[src/rtl/ws2812_pkg.sv]
// ws2812_pkg: rgb pixel type, frame FSM states and 48 MHz timing defaults for ws2812_frame_ctrl
package ws2812_pkg;
  typedef logic [23:0] rgb_t;
  typedef enum logic [1:0] {HOLD, LATCH, RUN} state_t;
  localparam int FRAME_CYCLES_48M = 800000;
  localparam int LATCH_CYCLES_48M = 4800;
endpackage

[src/rtl/pixel_banks.sv]
// pixel_banks: two NUM_LEDS x rgb banks; ports clk/reset, front_sel picks the read bank, we/waddr/wdata write the other bank, re/raddr give rdata one cycle later (0 when out of range)
module pixel_banks import ws2812_pkg::*; #(
  parameter int NUM_LEDS = 8
) (
  input  logic                        clk,
  input  logic                        reset,
  input  logic                        front_sel,
  input  logic                        we,
  input  logic [$clog2(NUM_LEDS)-1:0] waddr,
  input  rgb_t                        wdata,
  input  logic                        re,
  input  logic [$clog2(NUM_LEDS)-1:0] raddr,
  output rgb_t                        rdata
);
  localparam int AW = $clog2(NUM_LEDS);
  localparam logic [AW:0] N = (AW+1)'(NUM_LEDS);
  rgb_t mem [2][NUM_LEDS];
  always_ff @(posedge clk or posedge reset)
    if (reset) begin
      for (int b = 0; b < 2; b++)
        for (int i = 0; i < NUM_LEDS; i++)
          mem[b][i] <= '0;
      rdata <= '0;
    end else begin
      if (we && {1'b0, waddr} < N) mem[~front_sel][waddr] <= wdata;
      if (re) rdata <= {1'b0, raddr} < N ? mem[front_sel][raddr] : '0;
    end
endmodule

[src/rtl/ws2812_frame_ctrl.sv]
// ws2812_frame_ctrl: HOLD/LATCH/RUN frame timer driving drv_reset/frame_start, host write port + commit into a double-buffered pixel store read by the WS2812 driver
module ws2812_frame_ctrl import ws2812_pkg::*; #(
  parameter int NUM_LEDS     = 8,
  parameter int FRAME_CYCLES = FRAME_CYCLES_48M,
  parameter int LATCH_CYCLES = LATCH_CYCLES_48M
) (
  input  logic                        clk,
  input  logic                        reset,
  input  logic                        enable,
  input  logic                        wr_valid,
  output logic                        wr_ready,
  input  logic [$clog2(NUM_LEDS)-1:0] wr_addr,
  input  rgb_t                        wr_rgb,
  input  logic                        commit,
  output logic                        commit_pending,
  output logic                        frame_start,
  output logic                        drv_reset,
  input  logic [$clog2(NUM_LEDS)-1:0] drv_address,
  input  logic                        drv_new_address,
  output logic [7:0]                  red_out,
  output logic [7:0]                  green_out,
  output logic [7:0]                  blue_out
);
  localparam int CW = $clog2(FRAME_CYCLES);
  localparam logic [CW-1:0] LATCH_LAST = CW'(LATCH_CYCLES - 1);
  localparam logic [CW-1:0] RUN_LAST = CW'(FRAME_CYCLES - LATCH_CYCLES - 1);
  state_t state, nxt;
  logic [CW-1:0] cnt, cnt_nxt;
  logic front_sel, enter_latch, swap;
  rgb_t rgb;
  always_ff @(posedge clk or posedge reset)
    if (reset) begin
      state <= HOLD;
      cnt <= '0;
      commit_pending <= 1'b0;
      front_sel <= 1'b0;
      frame_start <= 1'b0;
    end else begin
      state <= nxt;
      cnt <= cnt_nxt;
      commit_pending <= swap ? commit : commit_pending | commit;
      front_sel <= front_sel ^ swap;
      frame_start <= enter_latch;
    end
  always_comb begin
    nxt = state == HOLD  ? (enable ? LATCH : HOLD)
        : state == LATCH ? (cnt == LATCH_LAST ? RUN : LATCH)
        : cnt == RUN_LAST ? (enable ? LATCH : HOLD) : RUN;
    cnt_nxt = (nxt != state || state == HOLD) ? '0 : cnt + CW'(1);
    enter_latch = nxt == LATCH && state != LATCH;
    // a commit arriving on the swap edge survives for the next frame
    swap = enter_latch && commit_pending;
  end
  assign drv_reset = state != RUN;
  assign wr_ready = !commit_pending;
  assign {red_out, green_out, blue_out} = rgb;
  pixel_banks #(.NUM_LEDS(NUM_LEDS)) u_banks (
    .clk(clk),
    .reset(reset),
    .front_sel(front_sel),
    .we(wr_valid && wr_ready),
    .waddr(wr_addr),
    .wdata(wr_rgb),
    .re(drv_new_address),
    .raddr(drv_address),
    .rdata(rgb)
  );
endmodule

[config.mk]
export PLATFORM = ihp-sg13g2
export DESIGN_NAME = ws2812_frame_ctrl
export DESIGN_NICKNAME = d
export VERILOG_FILES = /design/src/rtl/ws2812_pkg.sv /design/src/rtl/pixel_banks.sv /design/src/rtl/ws2812_frame_ctrl.sv
export SDC_FILE = /design/constraint.sdc
export NUM_CORES = 1
export LEC_CHECK = 0
export BUFFER_PORTS_ARGS = -buffer_cell sg13g2_buf_2
export CAP_MARGIN = 20
export CORE_MARGIN = 20
export CORE_UTILIZATION = 63
export DETAILED_ROUTE_END_ITERATION = 12
export PLACE_DENSITY_LB_ADDON = 0.15
export RECOVER_POWER = 50
export SLEW_MARGIN = 20
export SYNTH_ARGS = -nofsm -noshare
export SYNTH_HDL_FRONTEND = slang
export SYNTH_HIERARCHICAL = 1
export SYNTH_SLANG_ARGS = --single-unit
[constraint.sdc]
create_clock -name clk -period 22 [get_ports clk]
set_input_delay 2.2 -clock clk [delete_from_list [all_inputs] [get_ports clk]]
set_output_delay 2.2 -clock clk [all_outputs]
set_load 0.02 [all_outputs]
* Word level (Yosys, flattened, before mapping) *
Cells that the tools add are included.

storage, ports and cells
  input port bits = 36
  bits in registers = 433

operators by class
  mux-type cells = 18
  bitwise gates (word level) = 7
  magnitude comparators = 6
  reduce and logical (&&, ||, !) cells = 8
  equal/unequal tests = 7
  add/subtract/negate cells = 1

operator list
  operator                                                                 number
  192-bit 2-to-1 mux                                                       4
  384-bit bitwise mux                                                      1
  192-bit demux with 1-bit select                                          1
  24-bit binary-select mux with 3-bit select                               1
  24-bit demux with 3-bit select                                           1
  24-bit 2-to-1 mux                                                        3
  20-bit by 1-bit adder with 20-bit output, second input constant          1
  20-bit by 13-bit == test with 1-bit output, second input constant        1
  20-bit == test, second input constant                                    1
  20-bit 2-to-1 mux                                                        1
  4-bit greater-or-equal comparator, second input constant                 2
  2-bit 2-to-1 mux                                                         4
  3-bit inverter with 4-bit output                                         2
  1-bit logical AND                                                        5
  2-bit by 1-bit == test with 1-bit output, second input constant          2
  2-bit greater-or-equal comparator, second input constant                 2
  4-bit by 1-bit < comparator with 1-bit output, second input constant     1
  1-bit inverter with 2-bit output                                         2
  2-bit zero test                                                          1
  2-bit by 1-bit < comparator with 1-bit output, second input constant     1
  1-bit 2-to-1 mux                                                         2
  2-bit by 1-bit inequality test with 1-bit output, second input constant  1
  2-bit inequality test                                                    1
  2-bit inequality test, second input constant                             1
  5 further kinds                                                          5

* Longest topological paths before layout *
Gate-level depths: netlist of run 1.

  depth in word-level cells = 8
  gate-level depth with buffers = 8

* Modules after synthesis *
The synthesis of run 1 kept the hierarchy.

modules (own cells, without submodules)
  module             sequential area each (µm²)  area an instance (µm²)  times used  cells each
  pixel_banks        19,987.4                    34,895.4                1           1,338
  ws2812_frame_ctrl  1,224.7                     2,393.2                 1           133

* Worst setup path before layout of run 1 *
OpenSTA, ideal clock, no wires.

  path kind = in2reg
  start point = input wr_valid
  end point = register u_banks/mem[336] in the netlist's numbering
  required time = 21.878 ns
  arrival = 2.979 ns
  stages on the path = 7
  library setup time = 0.122 ns
  slack = 18.899 ns
  path through = nor2b_1 -> nor2b_2 -> nand2_2 -> nor2_1 -> buf_4 -> buf_8 -> mux2_1

on the way
  longest elaborated chain between the ends = 1

ends and longest elaborated chain
  element                          line                     RTL
  from (decl)                      ws2812_frame_ctrl.sv:10  input logic wr_valid,
  1-bit logical AND                ws2812_frame_ctrl.sv:61  .we(wr_valid && wr_ready),
  to (signal, indexed assignment)  pixel_banks.sv:25        if (we && {1'b0, waddr} < N) mem[~front_sel][waddr] <= wdata;
  to (decl)                        pixel_banks.sv:17        rgb_t mem [2][NUM_LEDS];

No other way between the ends.
A chain may end at the register's enable or synchronous reset.

* Worst setup path after layout of run 1 *
  start point = input wr_valid
  end point = register u_banks/mem[126] in the netlist's numbering

Same word-level chain as after synthesis.

==> impl_results.md, run 1 <==
- Kind of cell adding the most delay to the critical path: simple AND/OR/NAND/NOR gates
- Hold buffer count at CTS: 0
- Max_slew headroom: 0.6547
- Dpl hpwl: 45.91 mm
- Synth cell types: 35
- Status: finished clean
- Port Buffers: 63
- Fin crit share: 0.1874
- Post-synth top cells: dfrbpq_1, mux2_1, nand2b_1
- Final setup TNS: 0 ns
- H-Tree Depth: 3
- Largest net degree at the start of global routing: 9
- Critical Path Fanout Max: 7
- Mapped Area: 0.03729 mm²
- Critical-path cell list: buf_2 > nor2b_1 > nand3b_1 > nor3_1 > buf_1 > buf_1 > mux2_1
- Top-area cell type share of the netlist area: 0.5689
- Die area: 0.08025 mm²
- Class of the worst hold path: reg -> reg
- Post-route DRC violation count: 0
- # rows: 63
- Fmax: 242.5 MHz
- Max VDD drop: 630.5 µV
- Worst Reg2Reg Path Length in Cells: 6
- Via density: 7.196
- R2R Setup Slk: 19.60 ns
- Max stage delay cell, worst path: nor3_1
- Most common cell type on the critical path: buf_1
- Clk_skew: 0.006278 ns
- Drt first-iter violations: 598
- DR pass1 iterations: 4
- Fin crit period: 4.124 ns
- Gp weighted congestion: 0.4872
- Synth area leaders: dfrbpq_1, mux2_1, mux4_1, buf_8, nand2b_1
- Worst-Margin Slew: 0.8659 ns
- # nets final: 1718
- # clock sinks: 433
- Biggest cell delay along the critical path: 0.71 ns
- Filler cells: 2385
- Die width: 283.3 µm
- Mapped Cells: 1471
- Fin. max-slew vios: 0
- ANT nets after route: 0
- Core Area: 0.05784 mm²
- Worst setup EP type: flip-flop
- # Post-CTS Setup Buffers: 0
- Syn. warnings: 4
- Clock buffer depth: 3
- First-pass GRT wire length: 98.47 mm
- Yosys top cell by area: dfrbpq_1
- Finished Cell Area: 0.03984 mm²
- Worst path arrival time: 4.34 ns
- Ports: 64
- WL per Instance: 38.13 µm
- Register area share after synthesis: 0.5689
- DR vias: 12110
- Share of layout cells above drive strength 1: 0.08140
- CTS tree: done
- # diodes: 0
- Cts bufs inserted: 64
- Final hold vios: 0
- RSZ-0062 raised after global routing: false
- Yosys reg bits: 433
- Tap Count: 0
- Root Buffer: buf_8
- Initial antenna violation count: 0
- Growth of design area from synthesis to finish: 6.836%
- Worst-Skew Late Latency: 0.34 ns
- Top-count cell post-synth: dfrbpq_1
- Hold path depth: 2
- Max cap viols: 0
- WL final: 64.18 mm
- CTS-repair resized insts: 0
- Req. time, crit path: 22.21 ns
- Setup-failing EPs final: 0
- Stages on the worst setup path: 7
- Max-fanout violation count: 0
- Syn Area/Cell: 25.35 µm²
- Ys flop type: dfrbpq_1
- Total gr overflow: 0
- Initial Utilization: 0.6447
- Die Height: 283.3 µm
- CP bufs+invs: 3
- GRT Total Usage: 0.1042
- Net Count, Synth: 1507
- Post-DP Area: 0.03717 mm²
- Power Dens Cells: 44.64 mW/mm²
- Vias in the first global route: 13270
- Crit start category: input port
- Clock slew at reported path FFs: 0.03 ns
- Leak: 1413 nW
- Critical path class: in -> reg
==> report_power, final <==
| part | total [mW] | switching, mW | internal, mW |
|---|---|---|---|
| Sequential | 1.09 | 0.00642 | 1.09 |
| Combinational | 0.0607 | 0.0351 | 0.0254 |
| Clock | 0.625 | 0.221 | 0.404 |
==> stage by stage <==
stage / hold slack [ns] / setup WS, ns / total power, mW / std cells / utilization
global placement: 0.2965 / 17.66 / 1.162 / 1616 / 0.6427
detailed placement: 0.2937 / 17.63 / 1.163 / 1616 / 0.6427
global route: 0.3210 / 17.79 / 1.811 / 1683 / 0.6888
finish: 0.3015 / 17.88 / 1.779 / 1683 / 0.6888
floorplan: 0.2879 / 12.73 / 1.164 / 1471 / -
CTS: 0.3073 / 17.97 / 1.781 / 1683 / 0.6911
==> routing by layer <==
layer	global-route usage	vias to the layer above	share of wire	wire length, µm
Metal3	0.1767	144	0.47	30390
Metal4	0.0005895	0	0.018	1179
Metal2	0.2466	5863	0.51	32610
Metal5	0	-	0	0
Metal1	-	6104	-	-
==> cell usage in the layout (no fill, tap or decap), drive strengths merged <==
cell    Yosys  routed
and2        3       3
nand2b     78      78
xnor2       8       8
buf       156     367
nand3      35      35
nand4      15      15
nor4        4       4
nor3        9       9
a21o        1       1
o21ai      74      74
nand2      23      23
or2        20      20
a21oi      24      24
nand3b      1       1
a22oi      25      25
xor2       13      13
inv         9      10
mux4       64      64
mux2      384     384
and4        2       2
nor2b      20      20
dfrbpq    433     433
a221oi     16      16
nor2       54      54
==> kinds of logic (layout without fill, tap and decap cells) <==
group	after synthesis	count (layout)	synth area share
muxes	448	448	0.2534
and+or+nand+nor	264	264	0.06574
xor gates and xnor gates	21	21	0.008175
buffers and inverters	165	377	0.06613
AOI/OAI and AO/OA	140	140	0.03768
DFF	433	433	0.5689
==> worst register-to-register path: stages, from the launching register on <==
cell and delay [ns]:
dfrbpq_1 0.21, nor2b_1 0.15, nand3b_1 0.21, nor3_1 0.71, buf_1 0.45, buf_1 0.33, mux2_1 0.23
==> state kept, by name, indices dropped and copies added (netlist names) <==
register / flops
frame_start: 1
cnt: 20
state: 2
u_banks/rdata: 24
front_sel: 1
commit_pending: 1
u_banks/mem: 384
==> cell type report <==
type | count | area (µm²) | area share
timing repair buffer | 301 | 2243 | 0.05629
inverter | 9 | 48.99 | 0.001230
sequential | 433 | 21210 | 0.5325
multi-input combinational | 873 | 13530 | 0.3397
clock buffer | 66 | 2798 | 0.07023
clock inverter | 1 | 5.443 | 0.0001366
==> final timing paths <==
| path | start | to |
|---|---|---|
| max in group asynchronous | reset | u_banks/mem[161] |
| hold reg to reg | u_banks/rdata[10] | u_banks/rdata[10] |
| hold / removal | u_banks/rdata[10] | u_banks/rdata[10] |
| setup reg to reg | commit_pending | u_banks/mem[126] |
| setup / recovery | wr_valid | u_banks/mem[126] |
| min in group asynchronous | reset | state[0] |
Power figures use the tool's default switching activity.
==> run 2: changes to the inputs <==
ABC_AREA = 1   (was not set)
CORE_UTILIZATION = 62   (was 63)
clock period = 3.9 ns   (was 22 ns; I/O delays follow)
==> run 2 against run 1 <==
Against the previous run:
- register-to-register slack lost 18 ns
- sequential power rose to 7.1 times the previous value
- clock-buffer cell count is the same
- global-route usage grew 1.7 points
- largest cell class unchanged
- largest power group unchanged
==> impl_results.md, run 2 <==
- # rows: 66 (+4.8%)
- Hold path depth: 2 (unchanged)
- Growth of design area from synthesis to finish: 5.511%
- Commonest non-fill, non-tap cell in the layout: nand2_1
- Die Height: 294.1 µm (+3.8%)
- Clock buffer depth: 3 (unchanged)
- Drt first-iter violations: 1205 (+100%)
- WL Metal4: 4.598 mm (+290%)
- Tap Count: 0 (unchanged)
- Port Buffers: 63 (unchanged)
- Root Buffer: buf_8
- Share of layout cells above drive strength 1: 0.05956 (-0.02184)
- Dpl ws: 1.303 ns (-16.32 ns)
- Fin crit period: 2.287 ns
- Main combinational cell family by area after synthesis: simple AND/OR/NAND/NOR gates
- Fmax: 437.2 MHz
- Core Area: 0.06335 mm² (+9.5%)
- Total gr overflow: 0 (unchanged)
- Clk_skew: 0.009656 ns (+0.003377 ns)
- Mux contribution to synthesized area: 0 (-0.2534)
- First-pass GRT wire length: 124.4 mm (+26%)
- # Post-CTS Setup Buffers: 0 (unchanged)
- Clock slew at reported path FFs: 0.03 ns (about the same)
- Fin. max-slew vios: 0 (unchanged)
- Status: finished clean
- Final Worst Setup Slack: 1.613 ns (-16.26 ns)
- Synth area leaders: dfrbpq_1, nand2_1, o21ai_1, nand3_1, buf_8
- Syn. warnings: 4 (unchanged)
- WL final: 80.30 mm (+25%)
- Ys flop type: dfrbpq_1
- Worst R2R End: u_banks/rdata[0]
- Hold endpoint: commit_pending
- Yosys reg bits: 433 (unchanged)
- Post-synthesis compound-gate area fraction: 0.09268 (+0.05500)
- Cts bufs inserted: 64 (unchanged)
- Most frequent cells in the layout: nand2_1, dfrbpq_1, buf_1
- Max_slew headroom: 0.7716 (+0.1170)
- Worst setup EP type: flip-flop
- FF-to-FF Start: front_sel
- Max cap viols: 0 (unchanged)
- Mapped Cells: 2501 (+70%)
- Hold buffer count at CTS: 0 (unchanged)
- Origin of the worst min-delay path: commit
- Worst Reg2Reg Path Length in Cells: 13 (+7)
- Req. time, crit path: 4.13 ns (-18.08 ns)
- Die width: 294.1 µm (+3.8%)
- # diodes: 0 (unchanged)
- Register area share after synthesis: 0.5299 (-0.03900)
- Dpl hpwl: 59.49 mm (+30%)
- # clock sinks: 433 (unchanged)
- Top-count cell post-synth: nand2_1
- Leak: 1547 nW (+9.5%)
- Critical path class: in -> reg
- Routed length on Metal2: 41.10 mm (+26%)
- Yosys top cell by area: dfrbpq_1
- Initial antenna violation count: 0 (unchanged)
- R2R Setup Slk: 1.74 ns (-17.86 ns)
- Vias in the first global route: 18050 (+36%)
- Crit path launch: drv_address[1]
- Setup-failing EPs final: 0 (unchanged)
- Worst-Skew Late Latency: 0.35 ns (about the same)
- DR vias: 18210 (+50%)
- ANT nets after route: 0 (unchanged)
- Max VDD drop: 6847 µV (+990%)
- Post-synthesis simple-gate area fraction: 0.2738 (+0.2081)
- CTS-repair resized insts: 0 (unchanged)
- H-Tree Depth: 3 (unchanged)
- Synth cell types: 31 (-11%)
- Worst-Margin Slew: 0.5726 ns (-0.2933 ns)
- Crit start category: input port
- RSZ-0062 raised after global routing: false
- Max reg flops: 384 (unchanged)
- Layout Cells excl Fill: 2787 (+66%)
- DR pass1 iterations: 7 (+3)
- Final setup TNS: 0 ns (unchanged)
- Net Count, Synth: 2537 (+68%)
- Xor/xnor cell area share of the yosys netlist: 0.0003626 (-0.007812)
- Top-area cell type share of the netlist area: 0.5299 (-0.03900)
- Mapped Area: 0.04003 mm² (+7.4%)
- Initial Utilization: 0.6320 (-0.01276)
- Post-route DRC violation count: 0 (unchanged)
- Ports: 64 (unchanged)
- Largest register by flop count: u_banks/mem
- Syn Area/Cell: 16.01 µm² (-37%)
- Power Dens Cells: 313.0 mW/mm² (+600%)
- # nets final: 2822 (+64%)
- Die area: 0.08650 mm² (+7.8%)
- Max-fanout violation count: 0 (unchanged)
- Top flop regs: u_banks/mem: 384 flops, u_banks/rdata: 24 flops, cnt: 20 flops
- Largest net degree at the start of global routing: 9 (unchanged)
- Dpl cells: 2720 (+68%)
- Via density: 6.535 (-9.2%)
- Final hold vios: 0 (unchanged)
- GRT Total Usage: 0.1210 (+0.01674)
- Metal3 wire len: 34.60 mm (+14%)
- Worst path arrival time: 2.51 ns (-1.83 ns)
- Critical Path Fanout Max: 8 (+1)
- Class of the worst hold path: in -> reg
- Gp weighted congestion: 0.4757 (-2.4%)
- Fin crit share: 0.5865
- WL per Instance: 28.81 µm (-24%)
- Post-synth top cells: nand2_1, dfrbpq_1, o21ai_1
- CTS tree: done
run 2: cells by family (layout without fill, tap and decap cells):
logic type / count (synthesis) / count (layout)
xor+xnor: 1 / 1
buf+inv: 284 / 570
simple gates: 1376 / 1376
flops: 433 / 433
compound gates: 407 / 407
run 2: through the flow:
stage               power (mW)  utilization  cell area [µm²]  hold WS [ns]
floorplan                9.269            -            40040        0.2590
global placement         9.615       0.6249            39580        0.2720
detailed placement       9.711       0.6249            39580        0.2791
CTS                      13.23       0.6691            42390        0.1732
global route             13.69       0.6668            42240        0.1644
finish                   13.22       0.6668            42240        0.2065
run 2: final cells by class:
cell class | count | area (µm²)
Clock inverter | 1 | 5.443
Multi-Input combinational cell | 1784 | 14620
Sequential cell | 433 | 21210
Fill cell | 3128 | 21110
Inverter | 92 | 557.0
Clock buffer | 66 | 2798
Timing Repair Buffer | 411 | 3045
run 2: where the power goes:
part / switching, mW / internal [mW] / total [mW]
Combinational: 1.17 / 0.774 / 1.94
Sequential: 0.351 / 7.38 / 7.73
Clock: 1.26 / 2.28 / 3.54
Total: 2.79 / 10.4 / 13.2
run 2: metal layers:
layer	vias up	share of wire	track usage
Metal5	-	0.000025	0
Metal4	2	0.057	0.006323
Metal3	610	0.43	0.1875
Metal2	8615	0.51	0.3024
Metal1	8986	-	-
run 2: critical path, cell delays in order:
cell and delay [ns]:
buf_2 0.15, buf_1 0.18, buf_1 0.20, buf_1 0.20, buf_1 0.19, buf_1 0.19, buf_1 0.17, buf_1 0.17
buf_1 0.19, nor2_1 0.06, nand3b_1 0.12, nand2_1 0.06, nand2_1 0.05, nand3_1 0.05, nand3_1 0.10, nand2_2 0.04
run 2: worst max path at each step:
stage | depth (start not counted) | end
after floorplan | 1 | u_banks/mem[0]
after CTS | 16 | u_banks/rdata[8]
after global placement | 16 | u_banks/rdata[8]
final | 16 | u_banks/rdata[8]
after global routing | 15 | u_banks/rdata[8]
after detailed placement | 16 | u_banks/rdata[8]
==> run 3: changes to the inputs <==
clock period = 2.3 ns   (was 3.9 ns; I/O delays follow)
==> run 3 against run 2 <==
Against the previous run:
- power grew 70%
- global-route usage fell by 0.053 points
- clock skew increased by 0.0055 ns
- critical path depth decreased by 5
- flip-flop and latch count did not move
- final area is 0.90% higher
- sequential share of layout area down 0.45 points
- first-iteration DRC count down 7.6%
- cell count rose by 1.0%
- clock power grew 70%
- clock-buffer cell count unchanged
- worst hold slack worse by 0.16 ns
==> impl_results.md, run 3 (synthesis gave the netlist of run 2 again) <==
- Most frequent cells in the layout: nand2_1, dfrbpq_1, buf_1
- H-Tree Depth: 3 (unchanged)
- # nets final: 2850 (+0.99%)
- Final hold slack: 0.04665 ns (-0.1598 ns)
- Vias in the first global route: 17770 (-1.6%)
- Largest register by flop count: u_banks/mem
- Core Area: 0.06335 mm² (unchanged)
- Cts bufs inserted: 64 (unchanged)
- ANT nets after route: 0 (unchanged)
- Worst path arrival time: 2.16 ns (-0.35 ns)
- Part of the power in registers: 0.584 (about the same)
- CTS tree: done
- Critical path class: reg -> reg
- WL final: 80.52 mm (+0.28%)
- Combinational share of power: 0.148 (about the same)
- Max-fanout violation count: 0 (unchanged)
- Total gr overflow: 0 (unchanged)
- Final hold vios: 0 (unchanged)
- Worst-Skew Late Latency: 0.35 ns (about the same)
- Top flop regs: u_banks/mem: 384 flops, u_banks/rdata: 24 flops, cnt: 20 flops
- Status: finished clean
- Fin. max-slew vios: 0 (unchanged)
- Die Height: 294.1 µm (unchanged)
- GRT Total Usage: 0.1205 (-0.0005301)
- Die width: 294.1 µm (unchanged)
- Worst R2R End: cnt[19]
- Biggest cell delay along the critical path: 0.23 ns (+0.03 ns)
- Growth of design area from synthesis to finish: 6.458%
- Fin crit share: 0.8415
- Max VDD drop: 14240 µV (+110%)
- Dpl cells: 2748 (+1.0%)
- Max stage delay cell, worst path: nand4_1
- CTS-repair resized insts: 0 (unchanged)
- First-pass GRT wire length: 124.0 mm (-0.31%)
- Fin crit period: 1.935 ns
- Req. time, crit path: 2.52 ns (-1.61 ns)
- Initial antenna violation count: 0 (unchanged)
- Drt first-iter violations: 1113 (-7.6%)
- P_sw: 4.725 mW (+70%)
- Gp weighted congestion: 0.4744 (-0.27%)
- # diodes: 0 (unchanged)
- Post-route DRC violation count: 0 (unchanged)
- Post-DP Area: 0.03988 mm² (+0.75%)
- # Post-CTS Setup Buffers: 0 (unchanged)
- Most common cell type on the critical path: nor3_2
- Final cell utilization of the core: 0.6728 (+0.005986)
- Filler cells: 3093 (-1.1%)
- Die area: 0.08650 mm² (unchanged)
- Layout Cells excl Fill: 2815 (+1.0%)
- FF-to-FF Start: cnt[0]
- Root Buffer: buf_8
- # clock sinks: 433 (unchanged)
- Largest net degree at the start of global routing: 9 (unchanged)
- Ports: 64 (unchanged)
- Crit start category: flip-flop
- Commonest non-fill, non-tap cell in the layout: nand2_1
- Hold endpoint: commit_pending
- Max cap viols: 0 (unchanged)
- Hold buffer count at CTS: 0 (unchanged)
- Max reg flops: 384 (unchanged)
- WL per Instance: 28.60 µm (-0.72%)
- Dpl hpwl: 59.86 mm (+0.61%)
- RSZ-0062 raised after global routing: false
- Sw frac: 0.2104 (-0.0002525)
- Power Dens Cells: 526.8 mW/mm² (+68%)
- Cell Int Power: 17.73 mW (+70%)
- Dpl ws: 0.3952 ns (-0.9075 ns)
- Max_slew headroom: 0.8307 (+0.05910)
- Via density: 6.449 (-1.3%)
- Clock slew at reported path FFs: 0.03 ns (about the same)
- Worst setup EP type: flip-flop
- Total power: 22.45 mW (+70%)
- Critical-path cell list: nand2_2 > nor3_2 > nand4_1 > nor3_2 > nand4_1 > nor3_2 > nand3_1 > nor3_2 > nand2_2 > nand2_2 > nor2b_2
- Tap Count: 0 (unchanged)
- Fmax: 516.7 MHz
- Critical Path Fanout Max: 4 (-4)
- Origin of the worst min-delay path: commit
- # rows: 66 (unchanged)
- Initial Utilization: 0.6320 (unchanged)
- Class of the worst hold path: in -> reg
- Clock share of power: 0.268 (about the same)
- Setup-failing EPs final: 0 (unchanged)
- Finished Cell Area: 0.04262 mm² (+0.90%)
- R2R Setup Slk: 0.36 ns (-1.38 ns)
- Final setup TNS: 0 ns (unchanged)
- Hold path depth: 2 (unchanged)
- Clk_skew: 0.01516 ns (+0.005504 ns)
- Clock buffer depth: 3 (unchanged)
- Port Buffers: 63 (unchanged)
- DR pass1 iterations: 5 (-2)
- Share of layout cells above drive strength 1: 0.07602 (+0.01646)
- DR vias: 18150 (-0.32%)
- Worst-Margin Slew: 0.4244 ns (-0.1482 ns)
- Leak: 1539 nW (-0.54%)
- Worst Reg2Reg Path Length in Cells: 11 (-2)
- Final Worst Setup Slack: 0.3646 ns (-1.248 ns)
==> run 3: cell count changes in the layout (fill, tap and decap cells not counted) <==
cell     previous run  this run
buf_2              34        54
nand2_1           843       829
nand2_2            49        63
buf_4               0         7
nor2_1            150       146
nor2_2              0         4
inv_1              89        86
inv_4               0         2
buf_1             377       378
inv_8               2         3
==> run 3: critical path, delay by kind of cell (launching register included) <==
| family | cells | cell delay, ns |
|---|---|---|
| flops | 1 | 0.21 |
| simple gates | 11 | 1.61 |
==> run 3: power groups by stage <==
stage	Sequential (mW)	Combinational (mW)	Clock, mW
after detailed placement	13.2	3.29	0
after CTS	13.1	3.31	6.03
after global placement	13.2	3.19	0
final	13.1	3.32	6.02
after floorplan	13.1	2.62	0
after global routing	13.2	3.71	6.30
==> run 3: cell type report <==
cell class,count,area [µm²],share of cell area
timing repair buffer,439,3335,0.07825
clock inverter,1,5.443,0.0001277
inverter,92,580.6,0.01362
clock buffer,66,2798,0.06565
sequential,433,21210,0.4977
multi-input combinational,1784,14690,0.3446
==> run 3: metal layers <==
layer	wire [µm]	global-route usage	up-vias
Metal4	3656	0.001892	2
Metal3	35890	0.1931	521
Metal1	-	-	9046
Metal2	40960	0.2974	8585
Metal5	21	0	-
==> run 3: worst max-delay path by stage <==
stage,start,end,slack [ns],cells past startpoint
floorplan,reset,u_banks/mem[0],0.10,1
global placement,drv_address[1],u_banks/rdata[0],0.52,13
detailed placement,cnt[0],cnt[19],0.40,11
CTS,cnt[0],cnt[19],0.37,11
global route,cnt[0],cnt[19],0.17,11
finish,cnt[0],cnt[19],0.36,11
